**config.mk**
```make
export PLATFORM = asap7
export DESIGN_NAME = scanline_irq_scheduler_flat
export DESIGN_NICKNAME = d
export VERILOG_FILES = /design/src/rtl/scanline_irq_scheduler_pkg.sv /design/src/rtl/scanline_irq_scheduler_if.sv /design/src/rtl/a12_edge_filter.sv /design/src/rtl/scanline_irq_scheduler.sv /design/src/flat_wrapper.sv
export SDC_FILE = /design/constraint.sdc
export NUM_CORES = 1
export LEC_CHECK = 0
export ABC_AREA = 1
export CAP_MARGIN = 15
export CORE_MARGIN = 1
export CORE_UTILIZATION = 55
export CORNER = TC
export DETAILED_ROUTE_END_ITERATION = 10
export DONT_BUFFER_PORTS = 1
export PLACE_DENSITY = 0.77
export SYNTH_ARGS = -nofsm -noshare
export SYNTH_HDL_FRONTEND = slang
export SYNTH_SLANG_ARGS = --single-unit
export TNS_END_PERCENT = 10
```
**constraint.sdc**
```tcl
# times in ps, capacitances in fF
create_clock -name m2 -period 420 [get_ports m2]
set_input_delay 21 -clock m2 [delete_from_list [all_inputs] [get_ports m2]]
set_output_delay 21 -clock m2 [all_outputs]
set_load 1 [all_outputs]
```
**src/rtl/scanline_irq_scheduler_pkg.sv**
```systemverilog
// Shared configuration for the scanline IRQ scheduler: build-time enable and
// the {A13,A0} register-select encodings of the $C000-$FFFF register window.
package scanline_irq_scheduler_pkg;

  localparam bit ENABLE_SCANLINE_IRQ = 1'b1;

  typedef enum logic [1:0] {
    RegC000 = 2'b00,
    RegC001 = 2'b01,
    RegE000 = 2'b10,
    RegE001 = 2'b11
  } reg_sel_e;

  function automatic reg_sel_e reg_sel_of(input logic [14:0] addr);
    return reg_sel_e'({addr[13], addr[0]});
  endfunction

endpackage

```
**src/rtl/scanline_irq_scheduler_if.sv**
```systemverilog
// CPU bus, PPU A12 and IRQ signals between the cartridge logic and the scheduler.
interface scanline_irq_scheduler_if;
  logic        romsel;
  logic        cpu_rw_in;
  logic [14:0] cpu_addr_in;
  logic [7:0]  cpu_data_in;
  logic        ppu_a12;
  logic        irq;
  logic        irq_pending;

  modport master (
    output romsel, cpu_rw_in, cpu_addr_in, cpu_data_in, ppu_a12,
    input  irq, irq_pending
  );

  modport slave (
    input  romsel, cpu_rw_in, cpu_addr_in, cpu_data_in, ppu_a12,
    output irq, irq_pending
  );
endinterface

```
**src/rtl/a12_edge_filter.sv**
```systemverilog
// Synchronises PPU A12 into the m2 domain and emits a one-cycle a12_clock pulse
// on a rising edge that follows at least A12_LOW_MIN synchronised low cycles.
module a12_edge_filter #(
  parameter int unsigned A12_LOW_MIN = 3,
  parameter bit          ENABLE      = 1'b1
) (
  input  logic m2,
  input  logic not_reset,
  input  logic ppu_a12,
  output logic a12_clock
);

  localparam int unsigned LW = $clog2(A12_LOW_MIN + 1);
  localparam logic [LW-1:0] LowMax = LW'(A12_LOW_MIN);

  logic          sync1_q, sync2_q;
  logic [1:0]    valid_q;
  logic [LW-1:0] low_cnt_q, low_cnt_d;

  // Only samples that actually crossed the synchroniser count as low time, so
  // the reset value of the flops never qualifies an early edge.
  always_comb begin
    low_cnt_d = low_cnt_q;
    if (sync2_q) begin
      low_cnt_d = '0;
    end else if (valid_q[1] && (low_cnt_q != LowMax)) begin
      low_cnt_d = low_cnt_q + LW'(1);
    end
  end

  always_ff @(posedge m2 or negedge not_reset) begin
    if (!not_reset) begin
      sync1_q   <= 1'b0;
      sync2_q   <= 1'b0;
      valid_q   <= 2'b00;
      low_cnt_q <= '0;
    end else if (ENABLE) begin
      sync1_q   <= ppu_a12;
      sync2_q   <= sync1_q;
      valid_q   <= {valid_q[0], 1'b1};
      low_cnt_q <= low_cnt_d;
    end
  end

  // low_cnt_q is cleared one cycle after A12 goes high, so a held-high A12
  // yields a single pulse.
  assign a12_clock = ENABLE && sync2_q && (low_cnt_q == LowMax);

endmodule

```
**src/rtl/scanline_irq_scheduler.sv**
```systemverilog
// MMC3-style scanline counter: reloads/decrements on filtered A12 rises and
// raises an active-low IRQ when the counter reaches zero while enabled.
module scanline_irq_scheduler #(
  parameter bit          ENABLE_SCANLINE_IRQ = scanline_irq_scheduler_pkg::ENABLE_SCANLINE_IRQ,
  parameter int unsigned A12_LOW_MIN         = 3,
  parameter bit          NEW_IRQ_MODE        = 1'b1
) (
  input logic                     m2,
  input logic                     not_reset,
  scanline_irq_scheduler_if.slave bus
);

  import scanline_irq_scheduler_pkg::*;

  logic       a12_clock;
  logic       wr;
  reg_sel_e   sel;
  logic       reload_hit;
  logic [7:0] counter_q, counter_d;
  logic [7:0] reload_value_q, reload_value_d;
  logic       reload_flag_q, reload_flag_d;
  logic       irq_enable_q, irq_enable_d;
  logic       irq_pending_q, irq_pending_d;

  a12_edge_filter #(
    .A12_LOW_MIN (A12_LOW_MIN),
    .ENABLE      (ENABLE_SCANLINE_IRQ)
  ) u_filter (
    .m2        (m2),
    .not_reset (not_reset),
    .ppu_a12   (bus.ppu_a12),
    .a12_clock (a12_clock)
  );

  assign wr  = ENABLE_SCANLINE_IRQ && !bus.romsel && !bus.cpu_rw_in && bus.cpu_addr_in[14];
  assign sel = reg_sel_of(bus.cpu_addr_in);

  always_comb begin
    counter_d      = counter_q;
    reload_value_d = reload_value_q;
    reload_flag_d  = reload_flag_q;
    irq_enable_d   = irq_enable_q;
    irq_pending_d  = irq_pending_q;
    reload_hit     = 1'b0;

    // A $C001 write on the same edge swallows the clock event entirely.
    if (a12_clock && !(wr && (sel == RegC001))) begin
      if ((counter_q == 8'd0) || reload_flag_q) begin
        counter_d     = reload_value_q;
        reload_flag_d = 1'b0;
        reload_hit    = 1'b1;
      end else begin
        counter_d = counter_q - 8'd1;
      end
      if (irq_enable_q && (counter_d == 8'd0) && (NEW_IRQ_MODE || !reload_hit)) begin
        irq_pending_d = 1'b1;
      end
    end

    if (wr) begin
      unique case (sel)
        RegC000: reload_value_d = bus.cpu_data_in;
        RegC001: begin
          reload_flag_d = 1'b1;
          counter_d     = 8'd0;
        end
        RegE000: begin
          irq_enable_d  = 1'b0;
          irq_pending_d = 1'b0;
        end
        RegE001: irq_enable_d = 1'b1;
      endcase
    end
  end

  always_ff @(posedge m2 or negedge not_reset) begin
    if (!not_reset) begin
      counter_q      <= 8'd0;
      reload_value_q <= 8'd0;
      reload_flag_q  <= 1'b0;
      irq_enable_q   <= 1'b0;
      irq_pending_q  <= 1'b0;
    end else begin
      counter_q      <= counter_d;
      reload_value_q <= reload_value_d;
      reload_flag_q  <= reload_flag_d;
      irq_enable_q   <= irq_enable_d;
      irq_pending_q  <= irq_pending_d;
    end
  end

  assign bus.irq         = ~irq_pending_q;
  assign bus.irq_pending = irq_pending_q;

endmodule

```
**src/flat_wrapper.sv**
```systemverilog
// flat-port wrapper written by rule: the top's interface ports become plain ports
module scanline_irq_scheduler_flat import scanline_irq_scheduler_pkg::*;
#(
  parameter bit          ENABLE_SCANLINE_IRQ = scanline_irq_scheduler_pkg::ENABLE_SCANLINE_IRQ,
  parameter int unsigned A12_LOW_MIN         = 3,
  parameter bit          NEW_IRQ_MODE        = 1'b1
)
  (m2, not_reset, bus_romsel, bus_cpu_rw_in, bus_cpu_addr_in, bus_cpu_data_in, bus_ppu_a12, bus_irq, bus_irq_pending);
  scanline_irq_scheduler_if bus_i ();
  input logic m2;
  input logic not_reset;
  input wire logic [$bits(bus_i.romsel)-1:0] bus_romsel;
  input wire logic [$bits(bus_i.cpu_rw_in)-1:0] bus_cpu_rw_in;
  input wire logic [$bits(bus_i.cpu_addr_in)-1:0] bus_cpu_addr_in;
  input wire logic [$bits(bus_i.cpu_data_in)-1:0] bus_cpu_data_in;
  input wire logic [$bits(bus_i.ppu_a12)-1:0] bus_ppu_a12;
  output wire logic [$bits(bus_i.irq)-1:0] bus_irq;
  output wire logic [$bits(bus_i.irq_pending)-1:0] bus_irq_pending;
  assign bus_i.romsel = bus_romsel;
  assign bus_i.cpu_rw_in = bus_cpu_rw_in;
  assign bus_i.cpu_addr_in = bus_cpu_addr_in;
  assign bus_i.cpu_data_in = bus_cpu_data_in;
  assign bus_i.ppu_a12 = bus_ppu_a12;
  assign bus_irq = bus_i.irq;
  assign bus_irq_pending = bus_i.irq_pending;
  scanline_irq_scheduler #(.ENABLE_SCANLINE_IRQ(ENABLE_SCANLINE_IRQ), .A12_LOW_MIN(A12_LOW_MIN), .NEW_IRQ_MODE(NEW_IRQ_MODE)) u_core (.m2(m2), .not_reset(not_reset), .bus(bus_i));
endmodule
```
=== Word-level counts from Yosys, hierarchy flattened ===
Cells that the tools add are included.

* Logic and storage cells: 51
* Output and inout bits: 2
* Flip-flop bits (word level): 25

* Reduce and logical (&&, ||, !) cells: 18
* Add/sub/neg operators: 2
* Bitwise gates (word level): 1
* Muxes and demuxes: 16
* Eq/ne operators: 5

{| class="wikitable"
|+ Operators by type and width
! operator !! number
|-
| $mux W8 || 5
|-
| $logic_not A8 Y1 || 2
|-
| $mux W1 || 8
|-
| $sub A8 B1 Y8 const B || 1
|-
| $logic_and A1 B1 Y1 || 7
|-
| $eq A2 B2 Y1 const B || 3
|-
| $mux W2 || 2
|-
| $reduce_and A2 Y1 || 2
|-
| $reduce_bool A2 Y1 || 2
|-
| $logic_not A1 Y1 || 3
|-
| $add A2 B1 Y2 const B || 1
|-
| $eq A2 B1 Y1 const B || 1
|-
| $logic_not A2 Y1 || 1
|-
| $ne A2 B2 Y1 const B || 1
|-
| $pmux W1 S2 || 1
|-
| $logic_or A1 B1 Y1 || 1
|-
| $not A1 Y1 || 1
|}

=== Depth between registers and ports, before layout ===
Gate-level depths: netlist of the first run.

* Depth after elaboration: 13
* Gate-level depth with buffers: 10
* Mapped depth without buffers: 9

=== Cells and area by module ===
Synthesis of the first run repeated with hierarchy kept, for this count alone.

* Cell total of the unflattened synthesis: 154
* Area, all modules: 21.039 sq um

{| class="wikitable"
|+ By module, submodules not included
! module !! seq. area each (sq um) !! cells an instance !! area an instance (sq um) !! instances
|-
| scanline_irq_scheduler || 7.203 || 135 || 17.758 || 1
|-
| a12_edge_filter || 2.274 || 19 || 3.280 || 1
|}

=== Least setup slack after synthesis of the first run ===
OpenSTA, ideal clock, no wires.

* Path kind: reg-to-reg
* From: reg u_core.counter_q[1]
* To: reg u_core.irq_pending_q, in the netlist u_core.bus.irq_pending
* Setup time: 24.8 ps
* Data required time: 395.2 ps
* Period minus slack after synthesis: 263.5 ps
* Stages on the path, launching flop included: 10
* Setup slack: 156.5 ps
* Buffers on the path: 0
* Arrival time: 238.8 ps
* Path through: DFFASRHQNx1 -> NAND2x2 -> NOR2x2 -> AOI21x1 -> NAND2x1 -> NAND2x1 -> NAND2x1 -> NOR2x1 -> NAND3x1 -> AOI21x1

* Word-level cells in the longest chain between the ends: 10

{| class="wikitable"
|+ Ends and longest elaborated chain
! item !! line !! RTL
|-
| start, declared || scanline_irq_scheduler.sv:19 || <nowiki>logic [7:0] counter_q, counter_d;</nowiki>
|-
| start signal, assigned || scanline_irq_scheduler.sv:84 || <nowiki>counter_q <= counter_d;</nowiki>
|-
| parallel branches: the longest is 2 deep, another holds $sub A8 B1 Y8 || - ||
|-
| $mux W8 (*) || scanline_irq_scheduler.sv:48 || <nowiki>if ((counter_q == 8'd0) || reload_flag_q) begin</nowiki>
|-
| $mux W8 (*) || scanline_irq_scheduler.sv:47 || <nowiki>if (a12_clock && !(wr && (sel == RegC001))) begin</nowiki>
|-
| $logic_not A8 Y1 (*) || scanline_irq_scheduler.sv:55 || <nowiki>if (irq_enable_q && (counter_d == 8'd0) && (NEW_IRQ_MODE || !reload_hit)) begin</nowiki>
|-
| $logic_and A1 B1 Y1 (*) || scanline_irq_scheduler.sv:55 ||
|-
| $mux W1 (*) || scanline_irq_scheduler.sv:55 ||
|-
| $mux W1 (*) || scanline_irq_scheduler.sv:47 ||
|-
| $mux W1 || scanline_irq_scheduler.sv:61 || <nowiki>unique case (sel)</nowiki>
|-
| $mux W1 (*) || scanline_irq_scheduler.sv:60 || <nowiki>if (wr) begin</nowiki>
|-
| named net u_core.irq_pending_d || scanline_irq_scheduler.sv:23 || <nowiki>logic irq_pending_q, irq_pending_d;</nowiki>
|-
| end signal, assigned || scanline_irq_scheduler.sv:88 || <nowiki>irq_pending_q <= irq_pending_d;</nowiki>
|-
| end, declared || scanline_irq_scheduler.sv:23 ||
|}

Mark *: on every way through the listed nets, which the timed path passes. The select of a mux whose other input is x is not followed.
A chain may end at the register's enable or synchronous reset.

=== Worst setup path in the final report of the first run ===
* From: reg u_core.counter_q[0]
* To: reg u_core.irq_pending_q, in the netlist u_core.bus.irq_pending

The elaborated chain is that of the path after synthesis.

==> flow_summary.yaml, run 1 <==
logic_synthesis:
  ys_ff_latch: 25
  postSynthAreaPerCell_um2: 0.142
  syn_area_um2: 21.2
  yosysTopAreaCell: "DFFASRHQNx1"
  synth_top_area_share_pct: 44.6
  syn_inst: 149
  yosysWarnings: 1
  synth_cell_types: 27
  synth_area_leaders: "DFFASRHQNx1 45%, NAND2x1 9.1%, NOR2x1 5.8%, OAI21x1 4.9%, INVx1 4.5%"
  yosysSeqAreaShare_pct: 44.6
placed_design:
  finalWeightedCongestion: 0.499
  port_buffers: 0
  dp_hpwl_um: 255
  dp.cells: 214
  dpl_cell_area_um2: 23.2
  dp_slack_ps: 128
setup_path:
  cp_top_family: "simple AND/OR/NAND/NOR gates"
  critical_path_depth: 9
  cp_num_buf_inv: 0
  max_stage_delay_ps: 96
  worstPathRequired_ps: 451
  start_kind: "register"
  crit_fanout: 6
  crit_top_cell: "NAND2x1"
  critical_path_class: "register to register"
  critPathArrivalTime_ps: 328
  slowest_stage: "DFFASRHQNx1"
  cp_cell_sequence: "NAND2x2 -> NOR2x2 -> AOI21x1 -> NAND2x1 -> NAND2x1 -> NAND2x1 -> NOR2x1 -> NAND3x1 -> AOI21x1"
  crit_path_end_kind: "register"
  worst-r2r-cell-count: 9
die:
  die_x_um: 8.21
  num_rows: 22
  die_area_um2: 67.4
  io_pins: 30
  die_y_um: 8.21
  core_um2: 36.6
  start_util_pct: 58.1
layout:
  drive_gt1_share_pct: 27.7
  n_antenna_cell: 0
  instances_no_fill: 246
  layout_commonest_cell: "BUFx2"
  final_core_util_pct: 70.1
  multiInputGateArea_um2: 10.2
  stdcell_area_um2: 25.6
  syn_to_final_growth_pct: 20.7
  fillers: 182
  seq_area_um2: 9.48
  nNetsFinal: 231
  final_cell_mix: "31 x BUFx2, 26 x TIEHIx1, 25 x DFFASRHQNx1, 22 x NAND2x1, 22 x INVx1"
routing:
  postRouteAntennaNets: 0
  drc: 0
  num_vias: 1374
  wire_per_inst_um: 1.37
  wirelength_um: 338
  first_pass_iters: 2
  viasPerCell: 5.59
  drt_iter0_drc: 17
clock_tree:
  cts_resized: 0
  clockBufferDepth: 2
  cts_tree: "done"
  cts_htree_levels: 1
  cts_sinks: 25
  clk_pin_slew_worst_paths_ps: 41
  cts_hold_buf: 26
  post-cts-setup-buffer-count: 0
  cts_buffers: 3
  root_buffer: "BUFx2"
  clock_latency_ps: 49
sta:
  finalSetupTns_ps: 0
  fmax_ghz: 3.36
  period_minus_slack_ps: 297
  rsz0062_at_grt: "false"
  relSlewSlack_pct: 56.1
  min_period_over_period_pct: 70.8
  drv_slew: 0
  finalHoldViolations: 0
  hold_ws_ps: 2.93
  setup_violations: 0
  clock_skew_ps: 4.52
  tightest_slew_ps: 141
  worst_slack_ps: 123
pwr:
  powerDensity_mw_per_mm2: 10500
  leakage_nw: 15.5
  ir_worst_vdd_mv: 2.72
  p_total_uw: 269
run_status:
  status: "complete, no violations"
grt:
  grt_max_degree: 26
  overflow: 0
  track_usage_pct: 6.73
  first_global_vias: 1332
  grt_pass1_wl_um: 589
hold_path:
  hp-class: "primary input to register"
  min_path_cells: 3
job:
  maxCapViolCount: 0
cells in the mapped netlist:
library cell / number
NOR3x1: 1
NOR2x1: 14
OR2x4: 1
OA211x2: 1
OR3x1: 3
OA21x2: 9
INVx2: 1
INVx1: 22
NOR2x2: 1
OAI21x1: 9
AND2x2: 4
XNOR2x2: 1
BUFx6f: 2
NAND2x1: 22
OR2x2: 2
NAND2x2: 2
OAI22x1: 5
AO32x1: 1
BUFx2: 2
AO22x1: 2
TIEHIx1: 1
AO21x1: 3
XOR2x2: 2
DFFASRHQNx1: 25
NAND3x1: 4
AOI21x1: 8
AND3x1: 1
flip-flops by register name, summed over array words and instances (netlist names):
| name | count |
|---|---|
| u_core.u_filter.sync2_q | 1 |
| u_core.bus.irq_pending | 1 |
| u_core.reload_value_q | 8 |
| u_core.u_filter.valid_q | 2 |
| u_core.u_filter.low_cnt_q | 2 |
| u_core.irq_enable_q | 1 |
| u_core.reload_flag_q | 1 |
| u_core.u_filter.sync1_q | 1 |
| u_core.counter_q | 8 |
layer usage:
metal  vias to the layer above  GRT usage, %  wire length (um)
M2                         740          15.2               124
M5                           0          2.32                13
M1                         555             -                 -
M6                           0             0                 0
M3                          63          13.7               174
M7                           -             0                 0
M4                          16          1.84                25
kinds of logic (layout without fill, tap and decap cells):
group | Yosys count | after routing | synth area share [%]
AOI/OAI and AO/OA | 38 | 38 | 20.7
xor gates and xnor gates | 3 | 3 | 2.27
buffers and inverters | 27 | 55 | 6.87
DFF | 25 | 25 | 44.6
other | 1 | 26 | 0.206
and+or+nand+nor | 55 | 55 | 25.3
power breakdown:
group	internal, mW	switching, mW
Combinational	0.0570	0.0712
Clock	0.0174	0.0203
Sequential	0.0803	0.0227
Total	0.155	0.114
worst paths after layout:
check / startpoint / end / slack, ps
max in group asynchronous: not_reset / u_core.reload_value_q[3]$_DFFE_PN0P_ / 378
min: bus_cpu_data_in[5] / u_core.reload_value_q[5]$_DFFE_PN0P_ / 3
min reg2reg: u_core.u_filter.sync1_q$_DFF_PN0_ / u_core.u_filter.sync2_q$_DFF_PN0_ / 46
max: u_core.counter_q[0]$_DFF_PN0_ / u_core.bus.irq_pending$_DFF_PN0_ / 123
min in group asynchronous: not_reset / u_core.counter_q[2]$_DFF_PN0_ / 13
max reg2reg: u_core.counter_q[0]$_DFF_PN0_ / u_core.bus.irq_pending$_DFF_PN0_ / 123
layout make-up:
cell class | count | area share, %
tie | 26 | 4.44
sequential | 25 | 37.0
timing repair buffer | 28 | 7.96
clock buffer | 4 | 1.65
inverter | 23 | 3.98
multi-input combinational | 96 | 40.0
tap | 44 | 5.01
worst reg2reg max path, stage by stage (launching register included):
cell and delay, ps:
DFFASRHQNx1 96, NAND2x2 32, NOR2x2 20, AOI21x1 39, NAND2x1 18, NAND2x1 20, NAND2x1 13, NOR2x1 15
NAND3x1 14, AOI21x1 14
Note: power is estimated with default switching activity, not from simulation.
==> run 2: changes to the inputs <==
--- a/config.mk
+++ b/config.mk
@@ -12,7 +12,7 @@
 export CORNER = TC
 export DETAILED_ROUTE_END_ITERATION = 10
 export DONT_BUFFER_PORTS = 1
-export PLACE_DENSITY = 0.77
+export PLACE_DENSITY = 0.8
 export SYNTH_ARGS = -nofsm -noshare
 export SYNTH_HDL_FRONTEND = slang
 export SYNTH_SLANG_ARGS = --single-unit
==> constraint.sdc (replaced) <==
# times in ps, capacitances in fF
create_clock -name m2 -period 270 [get_ports m2]
set_input_delay 13.5 -clock m2 [delete_from_list [all_inputs] [get_ports m2]]
set_output_delay 13.5 -clock m2 [all_outputs]
set_load 1 [all_outputs]
==> flow_summary.yaml, run 2 (synthesis results as in run 1) <==
clock_tree:
  cts_htree_levels: 1
  clock_latency_ps: 52
  cts_buffers: 3
  cts_tree: "done"
  root_buffer: "BUFx2"
  clockBufferDepth: 2
  cts_sinks: 25
  clk_pin_slew_worst_paths_ps: 43
setup_path:
  r2r_slack_ps: -14
  r2r-end: "u_core.bus.irq_pending$_DFF_PN0_"
  start_kind: "register"
  max_stage_delay_ps: 88
  slowest_stage: "DFFASRHQNx1"
  critical_path_class: "register to register"
  critPathArrivalTime_ps: 318
  r2r-start: "u_core.counter_q[0]$_DFF_PN0_"
  cp_num_buf_inv: 0
  crit_fanout: 6
  worstPathRequired_ps: 304
  crit_top_cell: "NAND2x1"
  worst-r2r-cell-count: 9
  crit_path_end_kind: "register"
  cp_cell_sequence: "NAND2x2 -> NOR2x2 -> AOI21x1 -> NAND2x1 -> NAND2x1 -> NAND2x1 -> NOR2x1 -> NAND3x1 -> AOI21x1"
  cp_top_family: "simple AND/OR/NAND/NOR gates"
die:
  num_rows: 22
  die_area_um2: 67.4
  io_pins: 30
  die_x_um: 8.21
  die_y_um: 8.21
  start_util_pct: 58.1
  core_um2: 36.6
pwr:
  p_total_uw: 493
  ir_worst_vdd_mv: 4.96
  powerDensity_mw_per_mm2: 17400
  leakage_nw: 18.9
layout:
  drive_gt1_share_pct: 38.0
  stdcell_area_um2: 28.4
  reg.largest.list: "u_core.counter_q (8), u_core.reload_value_q (8)"
  layout_commonest_cell: "BUFx2"
  syn_to_final_growth_pct: 33.6
  seq_area_um2: 9.48
  multiInputGateArea_um2: 10.3
  fillers: 138
  nNetsFinal: 263
  n_antenna_cell: 0
  final_cell_mix: "40 x BUFx2, 26 x TIEHIx1, 25 x DFFASRHQNx1, 23 x BUFx3"
sta:
  rsz0062_at_grt: "true"
  finalSetupTns_ps: -22.4
  drv_slew: 0
  worst_slack_ps: -14.0
  period_minus_slack_ps: 284
  clock_skew_ps: 4.97
  finalHoldViolations: 0
  setup_violations: 3
  min_period_over_period_pct: 105
  relSlewSlack_pct: 54.3
  fmax_ghz: 3.52
  tightest_slew_ps: 146
placed_design:
  finalWeightedCongestion: 0.502
  port_buffers: 0
  dpl_cell_area_um2: 24.3
  dp_hpwl_um: 254
routing:
  viasPerCell: 6.05
  postRouteAntennaNets: 0
  wire_per_inst_um: 1.63
  drt_iter0_drc: 28
  num_vias: 1681
  wirelength_um: 452
  first_pass_iters: 2
  drc: 0
hold_path:
  min_path_cells: 4
  worstHoldStart: "bus_cpu_addr_in[14]"
  hp-class: "primary input to register"
  hold_path_end: "u_core.counter_q[3]$_DFF_PN0_"
run_status:
  violations: "negative setup slack"
  status: "finished, violations left"
grt:
  use_m4_pct: 1.97
  grt_pass1_wl_um: 726
  grt_util_m3_pct: 19.2
  overflow: 0
  first_global_vias: 1557
  grt_max_degree: 26
  gr-usage-m2_pct: 17.7
  busiest_layer: "M3"
  track_usage_pct: 8.61
job:
  maxCapViolCount: 0
run 2: cell types whose count changed in the layout (fill, tap and decap cells not counted):
cell	previous run	this run
BUFx3	0	23
BUFx2	31	40
NOR2x1	14	13
NOR2x2	1	2
run 2: how the worst max path moves through the flow:
stage	to	depth (start not counted)	startpoint
floorplan	u_core.bus.irq_pending$_DFF_PN0_	9	u_core.counter_q[1]$_DFF_PN0_
finish	u_core.bus.irq_pending$_DFF_PN0_	9	u_core.counter_q[0]$_DFF_PN0_
global placement	u_core.bus.irq_pending$_DFF_PN0_	9	u_core.counter_q[0]$_DFF_PN0_
detailed placement	u_core.bus.irq_pending$_DFF_PN0_	9	u_core.counter_q[0]$_DFF_PN0_
global route	u_core.bus.irq_pending$_DFF_PN0_	9	u_core.counter_q[0]$_DFF_PN0_
CTS	u_core.bus.irq_pending$_DFF_PN0_	9	u_core.counter_q[1]$_DFF_PN0_
run 2: per-layer routing:
metal	vias to the layer above	wire length (um)	share of wire (%)
M7	-	0	0
M6	0	0	0
M5	0	16	3.5
M4	18	44	9.7
M3	125	249	55
M2	919	142	31
M1	619	-	-
run 2: area by class of cell:
| cell class | count | share of cell area, % |
|---|---|---|
| multi-input cells | 96 | 36.3 |
| flip-flops and latches | 25 | 33.4 |
| repair buffers | 60 | 16.6 |
| well taps | 44 | 4.52 |
| tie cells | 26 | 4.01 |
| inverters | 23 | 3.60 |
| clock buffers | 4 | 1.49 |
run 2: worst reg2reg max path, delay by kind of cell, from the launching register on:
kind,cells,stage delay (ps)
and+or+nand+nor,7,129
AOI/OAI and AO/OA,2,51
DFF,1,88
run 2: report_power, final:
part / switching, mW / internal [mW] / leakage [nW] / total, mW
Sequential: 0.0265 / 0.125 / 4.41 / 0.151
Combinational: 0.141 / 0.139 / 14.0 / 0.280
Clock: 0.0341 / 0.0270 / 0.512 / 0.0611
Total: 0.202 / 0.291 / 18.9 / 0.493
run 2: what timing repair did:
item | CTS | global route
gates resized for setup | 0 | 1
endpoints found under the hold margin | 39 | 0
setup endpoints to repair | 1 | 1
hold buffers | 37 | 0
pin swaps | 12 | 5
setup buffers | 7 | 3
cloned | 0 | 0
run 2: stage by stage:
stage / cells / utilization (%) / hold WS (ps) / worst slack [ps]
floorplan: 174 / - / -7.66 / 6.45
global placement: 227 / 66.5 / -7.25 / 1.99
detailed placement: 227 / 66.5 / -7.34 / -4.06
CTS: 275 / 76.7 / 2.49 / -2.02
global route: 278 / 77.6 / 2.16 / -20.0
finish: 278 / 77.6 / 2.00 / -14.0
